[src/rtl/mem_port_arbiter_pkg.sv]
// Shared encodings for the CPU/DMA memory port arbiter: FSM states, owner
// identifiers and the default memory latency.
package mem_port_arbiter_pkg;

    typedef enum logic [1:0] {
        ARB_IDLE   = 2'd0,
        ARB_ACCESS = 2'd1,
        ARB_RESP   = 2'd2
    } arb_state_e;

    localparam logic OWNER_CPU = 1'b0;
    localparam logic OWNER_DMA = 1'b1;

    localparam int DEFAULT_MEM_LATENCY = 2;

    // Access counter width; bounds MEM_LATENCY to 1..15.
    localparam int CNT_W = 4;

endpackage

[src/rtl/mem_port_arbiter_rr_arbiter2.sv]
// Two-way round-robin pick: a lone requester wins outright, a tie goes to
// whichever requester did not own the port last.
module rr_arbiter2
    import mem_port_arbiter_pkg::*;
(
    input  logic req0,
    input  logic req1,
    input  logic last_owner,
    output logic grant,
    output logic grant_valid
);

    always_comb begin
        grant_valid = req0 | req1;
        if (req0 && req1) begin
            grant = ~last_owner;
        end else if (req1) begin
            grant = OWNER_DMA;
        end else begin
            grant = OWNER_CPU;
        end
    end

endmodule

[src/rtl/mem_port_arbiter.sv]
// Shares one fixed-latency memory port between the CPU control path and the
// DMA/program loader: latch the winner, run the memory, pulse ready once.
module mem_port_arbiter
    import mem_port_arbiter_pkg::*;
#(
    parameter int ADDR_W      = 32,
    parameter int DATA_W      = 32,
    parameter int MEM_LATENCY = DEFAULT_MEM_LATENCY
) (
    input  logic              clk,
    input  logic              reset_n,

    input  logic              cpu_req,
    input  logic              cpu_we,
    input  logic [ADDR_W-1:0] cpu_addr,
    input  logic [DATA_W-1:0] cpu_wdata,
    output logic              cpu_ready,
    output logic [DATA_W-1:0] cpu_rdata,

    input  logic              dma_req,
    input  logic              dma_we,
    input  logic [ADDR_W-1:0] dma_addr,
    input  logic [DATA_W-1:0] dma_wdata,
    output logic              dma_ready,
    output logic [DATA_W-1:0] dma_rdata,

    output logic              mem_en,
    output logic              mem_we,
    output logic [ADDR_W-1:0] mem_addr,
    output logic [DATA_W-1:0] mem_wdata,
    input  logic [DATA_W-1:0] mem_rdata,

    output logic              busy,
    output logic              grant_dma
);

    localparam logic [CNT_W-1:0] CNT_LOAD = CNT_W'(MEM_LATENCY);
    localparam logic [CNT_W-1:0] CNT_LAST = CNT_W'(1);

    arb_state_e        state_q;
    logic [CNT_W-1:0]  cnt_q;
    logic [CNT_W-1:0]  cnt_d;
    logic              last_owner_q;
    logic              owner_q;
    logic              we_q;
    logic [ADDR_W-1:0] addr_q;
    logic [DATA_W-1:0] wdata_q;
    logic [DATA_W-1:0] rdata_q;
    logic [DATA_W-1:0] rdata_d;

    logic              mem_en_q;
    logic              mem_we_q;
    logic              busy_q;
    logic              grant_dma_q;
    logic              cpu_ready_q;
    logic              dma_ready_q;

    logic              pick_grant;
    logic              pick_valid;
    logic              sel_we_d;
    logic [ADDR_W-1:0] sel_addr_d;
    logic [DATA_W-1:0] sel_wdata_d;

    rr_arbiter2 u_rr_arbiter2 (
        .req0        (cpu_req),
        .req1        (dma_req),
        .last_owner  (last_owner_q),
        .grant       (pick_grant),
        .grant_valid (pick_valid)
    );

    // Request fields of whichever requester the arbiter is picking this cycle.
    assign sel_we_d    = (pick_grant == OWNER_DMA) ? dma_we    : cpu_we;
    assign sel_addr_d  = (pick_grant == OWNER_DMA) ? dma_addr  : cpu_addr;
    assign sel_wdata_d = (pick_grant == OWNER_DMA) ? dma_wdata : cpu_wdata;

    assign cnt_d   = cnt_q - CNT_LAST;
    // Writes keep the previous read data in the rdata register.
    assign rdata_d = we_q ? rdata_q : mem_rdata;

    always_ff @(posedge clk or negedge reset_n) begin
        if (!reset_n) begin
            state_q      <= ARB_IDLE;
            cnt_q        <= '0;
            last_owner_q <= OWNER_DMA;
            owner_q      <= OWNER_CPU;
            we_q         <= 1'b0;
            addr_q       <= '0;
            wdata_q      <= '0;
            rdata_q      <= '0;
            mem_en_q     <= 1'b0;
            mem_we_q     <= 1'b0;
            busy_q       <= 1'b0;
            grant_dma_q  <= 1'b0;
            cpu_ready_q  <= 1'b0;
            dma_ready_q  <= 1'b0;
        end else begin
            case (state_q)
                ARB_IDLE: begin
                    if (pick_valid) begin
                        owner_q     <= pick_grant;
                        we_q        <= sel_we_d;
                        addr_q      <= sel_addr_d;
                        wdata_q     <= sel_wdata_d;
                        cnt_q       <= CNT_LOAD;
                        mem_en_q    <= 1'b1;
                        mem_we_q    <= sel_we_d;
                        busy_q      <= 1'b1;
                        grant_dma_q <= pick_grant;
                        state_q     <= ARB_ACCESS;
                    end
                end
                ARB_ACCESS: begin
                    // The strobe lives only in the first ACCESS cycle.
                    cnt_q    <= cnt_d;
                    mem_en_q <= 1'b0;
                    mem_we_q <= 1'b0;
                    if (cnt_q == CNT_LAST) begin
                        rdata_q     <= rdata_d;
                        cpu_ready_q <= (owner_q == OWNER_CPU);
                        dma_ready_q <= (owner_q == OWNER_DMA);
                        state_q     <= ARB_RESP;
                    end
                end
                ARB_RESP: begin
                    cpu_ready_q  <= 1'b0;
                    dma_ready_q  <= 1'b0;
                    busy_q       <= 1'b0;
                    last_owner_q <= owner_q;
                    grant_dma_q  <= owner_q;
                    state_q      <= ARB_IDLE;
                end
                default: begin
                    state_q <= ARB_IDLE;
                end
            endcase
        end
    end

    assign mem_en    = mem_en_q;
    assign mem_we    = mem_we_q;
    assign mem_addr  = addr_q;
    assign mem_wdata = wdata_q;
    assign busy      = busy_q;
    assign grant_dma = grant_dma_q;
    assign cpu_ready = cpu_ready_q;
    assign dma_ready = dma_ready_q;
    assign cpu_rdata = cpu_ready_q ? rdata_q : '0;
    assign dma_rdata = dma_ready_q ? rdata_q : '0;

endmodule

[config.mk]
export PLATFORM = asap7
export DESIGN_NAME = mem_port_arbiter
export DESIGN_NICKNAME = d
export VERILOG_FILES = /design/src/rtl/mem_port_arbiter_pkg.sv /design/src/rtl/mem_port_arbiter_rr_arbiter2.sv /design/src/rtl/mem_port_arbiter.sv
export SDC_FILE = /design/constraint.sdc
export NUM_CORES = 1
export LEC_CHECK = 0
export BUFFER_PORTS_ARGS = -buffer_cell BUFx2_ASAP7_75t_R
export CELL_PAD_IN_SITES_DETAIL_PLACEMENT = 1
export CELL_PAD_IN_SITES_GLOBAL_PLACEMENT = 2
export CORE_MARGIN = 1.5
export CORE_UTILIZATION = 32
export CORNER = BC
export DETAILED_ROUTE_END_ITERATION = 8
export PLACE_DENSITY = 0.95
export RECOVER_POWER = 25
export SYNTH_ARGS = -nofsm -noshare
export SYNTH_HDL_FRONTEND = slang
export SYNTH_HIERARCHICAL = 1
export SYNTH_MINIMUM_KEEP_SIZE = 0
export SYNTH_SLANG_ARGS = --single-unit
[constraint.sdc]
# times in ps, capacitances in fF
create_clock -name clk -period 540 [get_ports clk]
set_input_delay 27 -clock clk [delete_from_list [all_inputs] [get_ports clk]]
set_output_delay 27 -clock clk [all_outputs]
set_load 10 [all_outputs]
[asap7_excerpts/config.mk]
# Excerpt of asap7/config.mk
# The design's config.mk overrides what is set with ?=.
export DONT_USE_CELLS          = *x1p*_ASAP7* *xp*_ASAP7*
export DONT_USE_CELLS          += SDF* ICG*
export MIN_ROUTING_LAYER       ?= M2
export MIN_CLK_ROUTING_LAYER   ?= M4
export MAX_ROUTING_LAYER       ?= M7
[asap7_excerpts/tech.lef]
# Excerpt of asap7/lef/asap7_tech_1x_201209.lef
LAYER M2
  TYPE ROUTING ;
  DIRECTION HORIZONTAL ;
  WIDTH 0.018 ;
  PITCH 0.045 0.036 ;
END M2
LAYER M3
  TYPE ROUTING ;
  DIRECTION VERTICAL ;
  PITCH 0.036 ;
  WIDTH 0.018 ;
END M3
LAYER M4
  TYPE ROUTING ;
  DIRECTION HORIZONTAL ;
  PITCH 0.048 ;
  WIDTH 0.024 ;
END M4
LAYER M5
  TYPE ROUTING ;
  DIRECTION VERTICAL ;
  PITCH 0.048 ;
  WIDTH 0.024 ;
END M5
LAYER M6
  TYPE ROUTING ;
  DIRECTION HORIZONTAL ;
  PITCH 0.064 ;
  WIDTH 0.032 ;
END M6
LAYER M7
  TYPE ROUTING ;
  DIRECTION VERTICAL ;
  PITCH 0.064 ;
  WIDTH 0.032 ;
  TYPE ROUTING ;
  DIRECTION VERTICAL ;
END M7
# Excerpt of asap7/lef/asap7sc7p5t_28_R_1x_220121a.lef
SITE asap7sc7p5t
  CLASS CORE ;
  SIZE 0.054 BY 0.270 ;
END asap7sc7p5t
[asap7_excerpts/setRC.tcl]
# Excerpt of asap7/setRC.tcl
# Resistance in kohm and capacitance in fF, per um of wire. Final timing uses extracted values instead.
set_layer_rc -layer M2 -resistance 4.62311E-02 -capacitance 1.84542E-01
set_layer_rc -layer M3 -resistance 3.63251E-02 -capacitance 1.53955E-01
set_layer_rc -layer M4 -resistance 2.03083E-02 -capacitance 1.89434E-01
set_layer_rc -layer M5 -resistance 1.93005E-02 -capacitance 1.71593E-01
set_layer_rc -layer M6 -resistance 1.18619E-02 -capacitance 1.76146E-01
set_layer_rc -layer M7 -resistance 1.25311E-02 -capacitance 1.47030E-01
set_wire_rc -signal -resistance 3.23151E-02 -capacitance 1.73323E-01
set_wire_rc -clock -resistance 5.13971E-02 -capacitance 1.44549E-01
[asap7_excerpts/cells.lib]
/* An excerpt, not the whole library; the values are those that the flow read. It holds, for a
   selection of cell families, the type with the most total area after synthesis (run 1). It also
   covers part of the worst setup path after synthesis (run 1). Some of that path's arcs have their
   delay table, in full. Where several tables fit an arc's edges, the slowest sets its delay; tables
   that set no delay on this path are left out. The other tables are samples, cut to their first
   index points. All files have the units and conditions of the first. Everything else is left out.
   */
/* asap7/lib/NLDM/asap7sc7p5t_AO_RVT_FF_nldm_211120.lib.gz */
library (asap7sc7p5t_AO_RVT_FF_nldm_211120) {
  delay_model : table_lookup;
  capacitive_load_unit (1,ff);
  leakage_power_unit : "1pW";
  time_unit : "1ps";
  voltage_unit : "1V";
  nom_temperature : 0;
  nom_voltage : 0.77;
  operating_conditions (PVT_0P77V_0C) {
    process : 1;
    temperature : 0;
    voltage : 0.77;
  }
  lu_table_template (delay_template_7x7_x1) {
    variable_1 : input_net_transition;
    variable_2 : total_output_net_capacitance;
  }
  power_lut_template (power_template_7x7_x1) {
    variable_1 : input_transition_time;
    variable_2 : total_output_net_capacitance;
  }
  cell (AO21x2_ASAP7_75t_R) {
    area : 0.10206;
    pin (Y) {
      direction : output;
      function : "(A1 * A2) + (B)";
      timing () {
        related_pin : "B";
        timing_sense : positive_unate;
        timing_type : combinational;
        when : "(!A1 * A2)";
        cell_rise (delay_template_7x7_x1) {
          index_1 ("5, 10, 20, 40, 80, 160, 320");
          index_2 ("1.44, 2.88, 5.76, 11.52, 23.04, 46.08, 92.16");
          values ( \
            "11.8225, 14.0856, 18.1421, 25.875, 41.1293, 71.5359, 132.269", \
            "13.3961, 15.6574, 19.7166, 27.4601, 42.7185, 73.1292, 133.864", \
            "15.9764, 18.2653, 22.3374, 30.0745, 45.3483, 75.7634, 136.507", \
            "19.4953, 21.8314, 25.9568, 33.7272, 49.038, 79.4501, 140.198", \
            "23.9711, 26.4113, 30.6222, 38.3914, 53.7344, 84.267, 144.957", \
            "29.3924, 32.0813, 36.4641, 44.2767, 59.5077, 89.9553, 150.651", \
            "35.201, 38.3243, 43.0847, 51.0984, 66.3452, 96.8847, 157.531" \
          );
        }
      }
    }
    pin (A1) {
      direction : input;
      capacitance : 0.619635;
    }
    pin (A2) {
      direction : input;
      capacitance : 0.635558;
    }
    pin (B) {
      direction : input;
      capacitance : 0.635811;
    }
  }
  cell (AOI21x1_ASAP7_75t_R) {
    area : 0.11664;
    leakage_power () {
      value : 80.7926;
    }
    pin (Y) {
      direction : output;
      function : "(!A1 * !B) + (!A2 * !B)";
      internal_power () {
        related_pin : "B";
        when : "(!A1 * !A2)";
        rise_power (power_template_7x7_x1) {
          index_1 ("5, 10, 20");
          index_2 ("0.36, 0.72, 1.44");
          values ( \
            "0.3248, 0.329582, 0.334552", \
            "0.319334, 0.321987, 0.326667", \
            "0.323579, 0.324528, 0.326231" \
          );
        }
      }
    }
    pin (A1) {
      direction : input;
      capacitance : 1.23979;
    }
    pin (A2) {
      direction : input;
      capacitance : 1.08977;
    }
    pin (B) {
      direction : input;
      capacitance : 1.24162;
    }
  }
}
/* asap7/lib/NLDM/asap7sc7p5t_INVBUF_RVT_FF_nldm_220122.lib.gz */
library (asap7sc7p5t_INVBUF_RVT_FF_nldm_211120) {
  cell (INVx1_ASAP7_75t_R) {
    area : 0.04374;
    leakage_power () {
      value : 32.6162;
    }
    pin (Y) {
      direction : output;
      function : "!A";
    }
    pin (A) {
      direction : input;
      capacitance : 0.683716;
    }
  }
}
/* asap7/lib/NLDM/asap7sc7p5t_OA_RVT_FF_nldm_211120.lib.gz */
library (asap7sc7p5t_OA_RVT_FF_nldm_211120) {
  cell (OA211x2_ASAP7_75t_R) {
    area : 0.11664;
    leakage_power () {
      value : 109.87;
    }
    pin (Y) {
      direction : output;
      function : "(A1 * B * C) + (A2 * B * C)";
    }
    pin (A1) {
      direction : input;
      capacitance : 0.541166;
    }
    pin (A2) {
      direction : input;
      capacitance : 0.570419;
    }
    pin (B) {
      direction : input;
      capacitance : 0.437017;
    }
    pin (C) {
      direction : input;
      capacitance : 0.447261;
    }
  }
}
/* asap7/lib/NLDM/asap7sc7p5t_SIMPLE_RVT_FF_nldm_211120.lib.gz */
library (asap7sc7p5t_SIMPLE_RVT_FF_nldm_250407) {
  lu_table_template (delay_template_7x7) {
    variable_1 : input_net_transition;
    variable_2 : total_output_net_capacitance;
  }
  cell (AND5x2_ASAP7_75t_R) {
    area : 0.2916;
    pin (Y) {
      direction : output;
      function : "(A * B * C * D * E)";
      timing () {
        related_pin : "D";
        timing_sense : positive_unate;
        timing_type : combinational;
        cell_rise (delay_template_7x7) {
          index_1 ("5, 10, 20, 40, 80, 160, 320");
          index_2 ("5.76, 11.52, 23.04, 46.08, 92.16, 184.32, 368.64");
          values ( \
            "35.7028, 44.7814, 60.9425, 91.6865, 152.499, 273.962, 516.817", \
            "36.7205, 45.7916, 61.9749, 92.7058, 153.518, 274.973, 517.808", \
            "38.3119, 47.3859, 63.571, 94.3073, 155.121, 276.579, 519.412", \
            "40.7251, 49.857, 66.0272, 96.7995, 157.612, 279.085, 521.926", \
            "43.8366, 53.1216, 69.5145, 100.393, 161.228, 282.671, 525.494", \
            "47.8755, 57.3034, 73.8144, 104.893, 165.951, 287.387, 530.262", \
            "51.7123, 61.6117, 78.4196, 109.616, 170.697, 292.464, 535.357" \
          );
        }
      }
    }
    pin (A) {
      direction : input;
      capacitance : 1.08663;
    }
    pin (B) {
      direction : input;
      capacitance : 1.0386;
    }
    pin (C) {
      direction : input;
      capacitance : 1.07039;
    }
    pin (D) {
      direction : input;
      capacitance : 1.03709;
    }
    pin (E) {
      direction : input;
      capacitance : 1.02537;
    }
  }
  cell (NAND2x1_ASAP7_75t_R) {
    area : 0.08748;
    cell_leakage_power : 73.0228;
    leakage_power () {
      value : 73.0228;
    }
    pin (Y) {
      direction : output;
      function : "(!A) + (!B)";
    }
    pin (A) {
      direction : input;
      capacitance : 1.07898;
    }
    pin (B) {
      direction : input;
      capacitance : 1.08055;
    }
  }
}
/* asap7/lib/NLDM/asap7sc7p5t_SEQ_RVT_FF_nldm_220123.lib */
library (asap7sc7p5t_SEQ_RVT_FF_nldm_220123) {
  power_lut_template (passive_power_template_7x1) {
    variable_1 : input_transition_time;
  }
  cell (DFFASRHQNx1_ASAP7_75t_R) {
    area : 0.37908;
    leakage_power () {
      value : 190.671;
    }
    pin (QN) {
      direction : output;
      function : "IQN";
    }
    pin (CLK) {
      direction : input;
      capacitance : 0.503152;
      internal_power () {
        when : "(!D * !RESETN * !SETN * !QN)";
        rise_power (passive_power_template_7x1) {
          index_1 ("5, 10, 20");
          values ( \
            "0.3345, 0.32966, 0.324972" \
          );
        }
      }
    }
    pin (D) {
      direction : input;
      capacitance : 0.623429;
    }
    pin (RESETN) {
      direction : input;
      capacitance : 0.802909;
    }
    pin (SETN) {
      direction : input;
      capacitance : 1.16446;
    }
    ff (IQN,IQNN) {
      clear : "!SETN";
      clocked_on : "CLK";
      next_state : "!D";
      preset : "!RESETN";
    }
  }
}
# Word level (Yosys, flattened, before mapping)
# Cells that the tools add are included.
# word_totals
reg_bits,111
latch_bits,0
ramBits,0
mem_bits_ro,0
in_bits,166
elab_cells,58
memories,0
# classes
add_sub_neg,1
multipliers,0
div_mod_pow,0
magnitude_cmp,0
eq_ne,5
n_shift,0
n_mux,23
bitwise,4
n_reduce_logical,11
# ops
op,count
two-way mux 32 bit,4
one-hot mux 1 bit (2 select lines),6
AND reduction 2 bit,5
two-way mux 1 bit,8
one-hot mux 4 bit (2 select lines),1
nonzero test 2 bit,3
equality test 4 x 1 -> 1 bit (second input constant),1
two-way mux 2 bit,2
two-way mux 4 bit,1
inequality test 2 bit (second input constant),2
one-hot mux 2 bit (2 select lines),1
subtractor 4 x 1 -> 4 bit (second input constant),1
NOT 1 bit,3
AND reduction 3 bit,1
equality test 2 x 1 -> 1 bit (second input constant),1
equality test 2 bit (second input constant),1
logical NOT 2 bit,1
logical AND 1 bit,1
bitwise OR 1 bit,1

# Depth between registers and ports, before layout
# Gate-level depths: netlist (run 1).
# depth
word_depth,5
mapped_depth,8
depth_no_buf,5

# Cells and area by module
# Netlist (run 1), hierarchy kept.
# modules_own_cells
module,n_inst,cells_per_inst,area_each_um2
mem_port_arbiter,1,700,90.790
rr_arbiter2,1,3,0.262

# Least setup slack after synthesis (run 1)
# Ideal clock, no wire load.
# synth_path
path_kind,register to register
start,register state_q[0]
end,register rdata_q[10]
setup_ps,14.7
arrival_ps,168.0
slack_ps,357.4
path_stages_with_launch,7
n_path_buf,2
cell_sequence,DFFASRHQNx1 INVx2 AND5x2 BUFx6f BUFx6f AND3x1 AO21x2
# synth_via
elab_chain_len,2
# synth_rtl
element,line,rtl
start: declaration,mem_port_arbiter.sv:40,arb_state_e state_q;
start signal: assignment,mem_port_arbiter.sv:83,state_q <= ARB_IDLE;
start signal: assignment,mem_port_arbiter.sv:110,state_q <= ARB_ACCESS;
start signal: assignment,mem_port_arbiter.sv:122,state_q <= ARB_RESP;
equality test 2 x 1 -> 1 bit,mem_port_arbiter.sv:98,case (state_q)
AND reduction 3 bit (no line),--,
end signal: assignment,mem_port_arbiter.sv:119,rdata_q <= rdata_d;
end: declaration,mem_port_arbiter.sv:48,logic [DATA_W-1:0] rdata_q;
# Every way passes these cells.
# A chain may end at the register's enable or synchronous reset.

# Worst setup path after layout (run 1)
# layout_path
start,register state_q[0]
end,register rdata_q[16]
# The elaborated chain is that of the path after synthesis.

# The excerpt's cells in the synthesized netlist (run 1)
# synth_cells_by_type
lib_cell,count,area_um2
DFFASRHQNx1,111,42.078
AOI21x1,66,7.698
INVx1,174,7.611
OA211x2,64,7.465
NAND2x1,68,5.949
AO21x2,26,2.654
AND5x2,1,0.292
types not in the excerpt (22),193,17.306
all cells,703,91.052

# Cell delays on the worst setup path before layout (run 1)
# Ideal clock, no wire load.
# synth_path_start
path_kind,register to register
launch_clk_at_ps,0.0
# synth_path_arcs
lib_cell,arc,edge_in_out,input_transition_ps,fanout,output_load_fF,cell_delay_ps
DFFASRHQNx1,CLK -> QN,rise -> fall,0.0,7,5.33,53.4
INVx2,A -> Y,fall -> rise,38.4,7,4.73,18.6
AND5x2,D -> Y,rise -> rise,22.9,2,2.41,33.4
BUFx6f,A -> Y,rise -> rise,15.1,10,9.74,17.8
BUFx6f,A -> Y,rise -> rise,13.3,10,6.45,15.6
AND3x1,C -> Y,rise -> rise,9.9,1,0.63,17.5
AO21x2,B -> Y,rise -> rise,8.9,1,0.62,11.8
# synth_path_end
arrival_ps,168.0
t_required_ps,525.3
slack_ps,357.4

==> results of run 1 <==
[final cells by class]
type	count	share of cell area [%]
tie cells	111	3.66
flip-flops and latches	111	31.7
repair buffers	470	26.1
multi-input cells	365	27.8
clock inverters	6	1.19
well taps	124	2.73
clock buffers	10	0.869
inverters	177	5.87
[worst reg2reg max path, delay by kind of cell (launching register included)]
kind | cells | stage delay (ps)
and+or+nand+nor | 2 | 169
DFF | 1 | 60
AOI/OAI and AO/OA | 1 | 37
buffers and inverters | 1 | 27
[routing by layer]
layer	vias to the layer above	global-route usage (%)	share of wire [%]
M2	4353	17.2	34
M6	0	0	0
M5	0	4.14	7.6
M7	-	0	0
M1	3153	-	-
M3	557	16.5	45
M4	170	4.62	13
[state kept, by name (all words and copies together), names as in the netlist]
name          flops
we_q              1
busy              1
mem_we            1
mem_en            1
dma_ready         1
state_q           2
owner_q           1
mem_wdata        32
last_owner_q      1
mem_addr         32
grant_dma         1
rdata_q          32
cpu_ready         1
cnt_q             4
[cells in the mapped netlist]
library cell    n  share of area, %
BUFx12f         1              0.29
OR3x2           1              0.11
AO21x1         15               1.4
OA21x2          7              0.78
BUFx3           7              0.67
TIEHIx1         1             0.048
AND2x2          3              0.29
INVx2           2              0.13
AND2x4          1              0.16
OAI22x1         1              0.16
NAND2x1        68               6.5
BUFx2          36               2.9
AOI21x1        66               8.5
INVx3           1             0.080
INVx1         174               8.4
AND3x1         35               3.4
DFFASRHQNx1   111                46
OA22x2          1              0.16
NOR2x1         67               6.4
BUFx6f          5              0.80
AOI211x1        1              0.19
AO21x2         26               2.9
OAI21x1         2              0.26
OA211x2        64               8.2
AND5x2          1              0.32
AND4x1          1              0.11
NOR3x1          2              0.35
OR2x2           1             0.096
OR3x1           2              0.19
[stage by stage]
step	total power [W]	utilization [%]	area [um2]	hold WS [ps]	instances
floorplan	0.00171	-	95.9	1.21	813
global placement	0.00196	41.7	118	38.4	1193
detailed placement	0.00197	41.8	118	38.5	1194
CTS	0.00222	47.0	132	0.113	1371
global route	0.00228	47.0	133	0.488	1374
finish	0.00221	47.0	133	-1.37	1374
[worst max-delay path by stage]
stage / depth (start not counted) / slack [ps] / end
global placement: 4 / 256 / rdata_q[8]
CTS: 2 / 237 / dma_rdata[8]
global route: 4 / 218 / rdata_q[29]
finish: 4 / 234 / rdata_q[16]
floorplan: 6 / 357 / rdata_q[10]
detailed placement: 4 / 252 / rdata_q[7]
[logic make-up after synthesis]
kind of cell           count (synthesis)
AND/OR/NAND/NOR                      182
AO/OA/AOI/OAI                        183
other                                  1
flip-flops                           111
buffers and inverters                226
[power by group]
| part | switching [W] | internal, W | leakage [nW] |
|---|---|---|---|
| clock | 0.000124 | 0.0000660 | 1.56 |
| sequential | 0.000192 | 0.000541 | 13.1 |
| combinational | 0.000846 | 0.000443 | 50.1 |
| total | 0.00116 | 0.00105 | 64.7 |
==> flow_summary.json, run 1 <==
{
  "outcome": "complete, but fails checks",
  "violations": "hold timing",
  "clockRootBuffer": "BUFx4",
  "wl_m2_um": 980,
  "worstSetupEndpointType": "flop",
  "hp-class": "in -> async",
  "crit_buf_inv": 1,
  "ir_worst_vdd_v": 0.00338,
  "placement_rows": 62,
  "final_hold_viol_count": 2,
  "cts_hold_buf": 161,
  "final_common_cell": "BUFx2",
  "timing.rr.end": "rdata_q[16]",
  "netlist_area_um2": 91.1,
  "die_area_um2": 395,
  "tightestPinTransition_ps": 262,
  "postCtsSetupRepairBufs": 0,
  "cts_resized": 0,
  "synth-compound-area-share_pct": 22.6,
  "grt_pass1_vias": 8102,
  "crit_family": "simple AND/OR/NAND/NOR gates",
  "nNetsFinal": 1411,
  "clock_latency_ps": 52,
  "power_density_mw_per_mm2": 16700,
  "r2r_setup_slack_ps": 234,
  "cp_cell_sequence": "INVx1 -> AND5x2 -> NAND2x1 -> AO21x2",
  "synth_comb_area_leader": "compound AO/OA/AOI/OAI gates",
  "start_util_pct": 32.3,
  "max_stage_delay_ps": 100,
  "avgSynthCellArea_um2": 0.130,
  "synth_cells": 703,
  "fin_skew_ps": 4.49,
  "clkTransAtPathRegs_ps": 27,
  "ioPinCount": 300,
  "fillCellCount": 2059,
  "path_max_fanout": 38,
  "grt_overflow": 0,
  "cts_tree": "built",
  "io_buffers": 299,
  "critPathLaunchType": "flop",
  "maxCapViolations": 0,
  "path_class": "reg -> reg",
  "core_area_um2": 282,
  "worst_r2r_path_depth": 4,
  "worst_slack_ps": 234,
  "htreeDepth": 3,
  "slew_headroom_pct": 18.1,
  "totalWireLength_um": 2850,
  "clk_path_buf_depth": 2,
  "wl_per_cell_um": 2.07,
  "fmax_mhz": 3270,
  "ys_ff_latch": 111,
  "dpl_worst_slack_ps": 252,
  "yosysSeqAreaShare_pct": 46.2,
  "cp.required_ps": 579,
  "viasPerCell": 5.99,
  "leakage_nw": 64.7,
  "yosys.area_share.simple_pct": 18.0,
  "via_count": 8233,
  "whs_ps": -1.37,
  "drive_gt1_share_pct": 47.5,
  "drc": 0,
  "crit_slowest_cell": "NAND2x1",
  "final-seq-area_um2": 42.1,
  "die_h_um": 19.9,
  "yosysUniqueCellTypes": 29,
  "ant_nets": 0,
  "grt_pass1_wl_um": 4290,
  "grt_max_degree": 67,
  "period_share_pct": 56.6,
  "areaGrowthSynthToFinish_pct": 45.6,
  "synthAdderAreaFrac_pct": 0,
  "r2r-start": "state_q[0]",
  "gp_congestion": 0.556,
  "mostFrequentLayoutCells": "BUFx2, INVx1, DFFASRHQNx1, TIEHIx1, NAND2x1",
  "cts.sink_count": 111,
  "multi_input_area_um2": 36.9,
  "cts_inserted_buffers": 9,
  "dr.pass1.iters": 4,
  "cp-startpoint": "state_q[0]",
  "arrival_ps": 345,
  "fp.dieW_um": 19.9,
  "setup_violations": 0,
  "drt_first_iter_violations": 153,
  "gr-usage-all-layers_pct": 8.59,
  "synth_xor_area_share_pct": 0,
  "yosysWarningCount": 33,
  "slew_violations": 0,
  "wl_m3_um": 1280,
  "place_hpwl_um": 2020,
  "period_minus_slack_ps": 306,
  "fin_tns_setup_ps": 0,
  "wl_m4_um": 376,
  "n_antenna_cell": 0,
  "rsz0062_at_grt": "false"
}
(Power assumes the default switching activity.)
==> run 2: changes to the inputs <==
Settings changed: CORE_UTILIZATION 32 to 30, PLACE_DENSITY 0.95 to 0.93.
Clock period 540 ps to 290 ps, I/O delays scaled along.
==> flow_summary.json, run 2 (synthesis results as in run 1) <==
{
  "core_area_um2": 300,
  "postCtsSetupRepairBufs": 0,
  "grt_overflow": 0,
  "cp_cell_sequence": "BUFx3 -> NOR2x1 -> BUFx2",
  "timing.rr.end": "mem_addr[17]",
  "fillCellCount": 2290,
  "areaGrowthSynthToFinish_pct": 59.2,
  "final_common_cell": "BUFx2",
  "cts.sink_count": 111,
  "worstSetupEndpointType": "output port",
  "gp_congestion": 0.551,
  "drive_gt1_share_pct": 54.1,
  "dpl_cell_area_um2": 119,
  "htreeDepth": 3,
  "path_class": "reg -> out",
  "ant_nets": 0,
  "r2r_setup_slack_ps": 49,
  "via_count": 9184,
  "start_util_pct": 30.3,
  "final_area_um2": 145,
  "slew_headroom_pct": 32.3,
  "maxCapViolations": 0,
  "ir_worst_vdd_v": 0.00614,
  "outcome": "completed",
  "grt_pass1_vias": 8789,
  "gr-usage-all-layers_pct": 8.58,
  "r2r-start": "state_q[1]",
  "period_share_pct": 84.1,
  "cts_hold_buf": 247,
  "wl_per_cell_um": 2.09,
  "cts_inserted_buffers": 9,
  "cts_tree": "built",
  "placement_rows": 64,
  "drc": 0,
  "period_minus_slack_ps": 244,
  "clkTransAtPathRegs_ps": 31,
  "fin_skew_ps": 3.48,
  "cp.required_ps": 276,
  "place_hpwl_um": 2110,
  "setup_violations": 0,
  "crit_slowest_cell": "DFFASRHQNx1",
  "die_h_um": 20.4,
  "grt_max_degree": 56,
  "grt_pass1_wl_um": 4550,
  "clock_latency_ps": 51,
  "fin_tns_setup_ps": 0,
  "drt_first_iter_violations": 156,
  "hp-class": "in -> reg",
  "fmax_mhz": 4100,
  "clk_path_buf_depth": 2,
  "worst_r2r_path_depth": 6,
  "max_stage_delay_ps": 75,
  "die_area_um2": 417,
  "clockRootBuffer": "BUFx4",
  "final_hold_viol_count": 0,
  "totalWireLength_um": 3250,
  "leakage_nw": 73.2,
  "slew_violations": 0,
  "critPathLaunchType": "flop",
  "cp-startpoint": "dma_ready",
  "arrival_ps": 229,
  "path_max_fanout": 25,
  "cts_resized": 0,
  "nNetsFinal": 1587,
  "viasPerCell": 5.91,
  "tightestPinTransition_ps": 217,
  "mostFrequentLayoutCells": "BUFx2, INVx1, DFFASRHQNx1, TIEHIx1, NAND2x1",
  "io_buffers": 299,
  "fp.dieW_um": 20.4,
  "dr.pass1.iters": 3,
  "n_antenna_cell": 0,
  "ioPinCount": 300,
  "rsz0062_at_grt": "false",
  "power_density_mw_per_mm2": 30300,
  "crit_end": "dma_rdata[21]"
}
-- run 2: power by group --
| part | internal (W) | switching (W) | total (W) |
|---|---|---|---|
| clock network | 0.000115 | 0.000213 | 0.000327 |
| registers | 0.00101 | 0.000309 | 0.00132 |
| logic | 0.00102 | 0.00172 | 0.00274 |
-- run 2: worst max-delay path: cells and delay by family (launching register included) --
kind | cells | cell delay (ps)
AND/OR/NAND/NOR | 1 | 18
buffers and inverters | 2 | 74
flip-flops | 1 | 75
-- run 2: cell type report --
class | instances | area (um2) | share of cell area, %
tap | 128 | 3.73 | 2.58
tie | 111 | 4.86 | 3.35
timing repair buffer | 646 | 47.6 | 32.8
clock buffer | 10 | 1.15 | 0.795
sequential | 111 | 42.1 | 29.0
clock inverter | 6 | 0.787 | 0.543
multi-input combinational | 365 | 36.9 | 25.5
inverter | 177 | 7.80 | 5.38
-- run 2: worst min-delay path by stage --
stage             startpoint            end  slack [ps]  cells past startpoint
6_report       mem_rdata[18]    rdata_q[18]           3                      5
3_3_place_gp         reset_n   mem_addr[24]          22                      1
5_1_grt         mem_rdata[9]     rdata_q[9]           2                      5
3_5_place_dp         reset_n   mem_addr[24]          22                      1
4_1_cts        cpu_wdata[12]  mem_wdata[12]         -14                      4
2_1_floorplan        reset_n   last_owner_q         -11                      0
-- run 2: routing by layer --
metal  share of wire, %  global-route usage (%)  vias up  wire length (um)
M3                   48                    17.2      603              1580
M2                   33                    16.7     4897              1060
M7                    0                       0        -                 0
M1                    -                       -     3505                 -
M5                  6.9                    3.30        2               224
M6                    0                       0        0                 0
M4                   12                    4.93      177               390
-- run 2: metrics by stage --
step / instances / worst slack [ps] / hold WS [ps] / util [%] / power (W)
floorplan: 813 / 107 / -11.3 / - / 0.00319
global placement: 1209 / 78.9 / 21.8 / 39.6 / 0.00367
detailed placement: 1209 / 75.6 / 21.9 / 39.6 / 0.00369
CTS: 1472 / 47.7 / -14.2 / 46.3 / 0.00427
global route: 1554 / 35.1 / 2.14 / 48.2 / 0.00453
finish: 1554 / 46.1 / 3.44 / 48.2 / 0.00439
==> run 3: changes to the inputs <==
Settings changed: CORE_UTILIZATION 30 to 27, PLACE_DENSITY 0.93 to 0.89.
Clock period 290 ps to 210 ps, I/O delays scaled along.
==> flow_summary.json, run 3 (synthesis results as in run 1) <==
{
  "dpl_cell_area_um2": 121,
  "whs_ps": -0.481,
  "grt_pass1_vias": 8998,
  "p_int_w": 0.00279,
  "worstSetupEndpointType": "flop",
  "arrival_ps": 242,
  "period_minus_slack_ps": 204,
  "slew_violations": 0,
  "fin_tns_setup_ps": 0,
  "final_core_util_pct": 44.7,
  "cts_tree": "built",
  "final_area_um2": 148,
  "placement_rows": 67,
  "nNetsFinal": 1619,
  "via_count": 9550,
  "final_common_cell": "BUFx2",
  "cp.required_ps": 248,
  "htreeDepth": 3,
  "clock_latency_ps": 53,
  "r2r-start": "last_owner_q",
  "grt_overflow": 0,
  "pwr-share-clk_pct": 7.7,
  "setup_violations": 0,
  "power_density_mw_per_mm2": 39500,
  "ir_worst_vdd_v": 0.00748,
  "ioPinCount": 300,
  "drt_first_iter_violations": 112,
  "grt_pass1_wl_um": 4920,
  "fp.dieW_um": 21.4,
  "max_stage_delay_ps": 43,
  "ant_nets": 0,
  "crit_slowest_cell": "DFFASRHQNx1",
  "cts_resized": 0,
  "stdcell_count": 1592,
  "combPwrFrac_pct": 61.8,
  "period_share_pct": 97.0,
  "hp-class": "in -> async",
  "drc": 0,
  "slew_headroom_pct": 71.5,
  "cp-startpoint": "last_owner_q",
  "leakage_nw": 75.3,
  "path_max_fanout": 28,
  "tightestPinTransition_ps": 91.2,
  "start_util_pct": 27.5,
  "cts.sink_count": 111,
  "io_buffers": 299,
  "n_antenna_cell": 0,
  "outcome": "complete, but fails checks",
  "dp.cells": 1231,
  "wl_per_cell_um": 2.27,
  "grt_max_degree": 42,
  "die_area_um2": 456,
  "cp_cell_sequence": "INVx1 -> AOI21x1 -> BUFx6f -> BUFx6f -> NAND2x1 -> OA211x2 -> AOI21x1 -> BUFx2",
  "clockRootBuffer": "BUFx4",
  "fin_skew_ps": 5.67,
  "die_h_um": 21.4,
  "drive_gt1_share_pct": 55.1,
  "gp_congestion": 0.553,
  "power.share.sequential_pct": 30.5,
  "mostFrequentLayoutCells": "BUFx2, INVx1, DFFASRHQNx1, TIEHIx1, NAND2x1",
  "core_area_um2": 331,
  "switchingPower_w": 0.00307,
  "switching_share_pct": 52.4,
  "fmax_mhz": 4910,
  "viasPerCell": 6.00,
  "violations": "hold timing",
  "place_hpwl_um": 2230,
  "totalWireLength_um": 3610,
  "path_class": "reg -> reg",
  "critPathLaunchType": "flop",
  "areaGrowthSynthToFinish_pct": 62.7,
  "cts_inserted_buffers": 9,
  "gr-usage-all-layers_pct": 8.46,
  "rsz0062_at_grt": "false",
  "clkTransAtPathRegs_ps": 23,
  "clk_path_buf_depth": 2,
  "maxCapViolations": 0,
  "final_hold_viol_count": 1,
  "dr.pass1.iters": 4
}
[run 3: cell types whose count changed in the layout (fill, tap and decap cells not counted), sizes merged]
cell and delta:
INV -1, CKINVDC +1, BUF +32
[run 3: layer usage]
metal,track usage [%],up-vias,wire [um]
M4,4.89,159,465
M2,17.3,5184,1240
M3,17.1,638,1740
M1,-,3569,-
M7,0,-,0
M6,0,0,0
M5,2.16,0,170
[run 3: worst max-delay path, delay by kind of cell (launching register included)]
kind / cells / cell delay, ps
buffers and inverters: 4 / 68
AOI/OAI and AO/OA: 3 / 55
DFF: 1 / 43
and+or+nand+nor: 1 / 10
[run 3: final cells by class]
class                           count  area, um2
Timing Repair Buffer              678       50.5
Clock inverter                      6       1.02
Fill cell                        2397        183
Multi-Input combinational cell    365       36.9
Tie cell                          111       4.86
Clock buffer                       10       1.09
Tap cell                          134       3.91
Sequential cell                   111       42.1
Inverter                          177       7.80
[run 3: through the flow]
step	setup slack, ps	total power, W
2_1_floorplan	27.4	0.00441
3_3_place_gp	19.1	0.00512
3_5_place_dp	17.5	0.00514
4_1_cts	1.68	0.00578
5_1_grt	4.04	0.00603
6_report	6.30	0.00585
[run 3: what timing repair did]
| item | CTS | global route |
|---|---|---|
| setup buffers | 2 | 5 |
| hold buffers | 251 | 87 |
| hold endpoints to repair | 122 | 66 |
| endpoints found under the setup margin | 25 | 36 |
[run 3: power groups by stage]
stage               clock (W)  sequential [W]  combinational (W)
floorplan                   0         0.00175            0.00266
global placement            0         0.00182            0.00330
detailed placement          0         0.00182            0.00332
CTS                  0.000456         0.00179            0.00354
global route         0.000475         0.00181            0.00374
finish               0.000449         0.00179            0.00362
[run 3: path summary, 6_finish.rpt]
check | slack, ps | to | cells after the start
setup / recovery | 6 | mem_addr[24] | 8
hold / removal | -0.5 | last_owner_q | 4
setup reg to reg | 6 | mem_addr[24] | 8
hold reg to reg | 40 | mem_addr[11] | 1
max in group asynchronous | 151 | mem_wdata[8] | 5
min in group clk | 2 | busy | 4
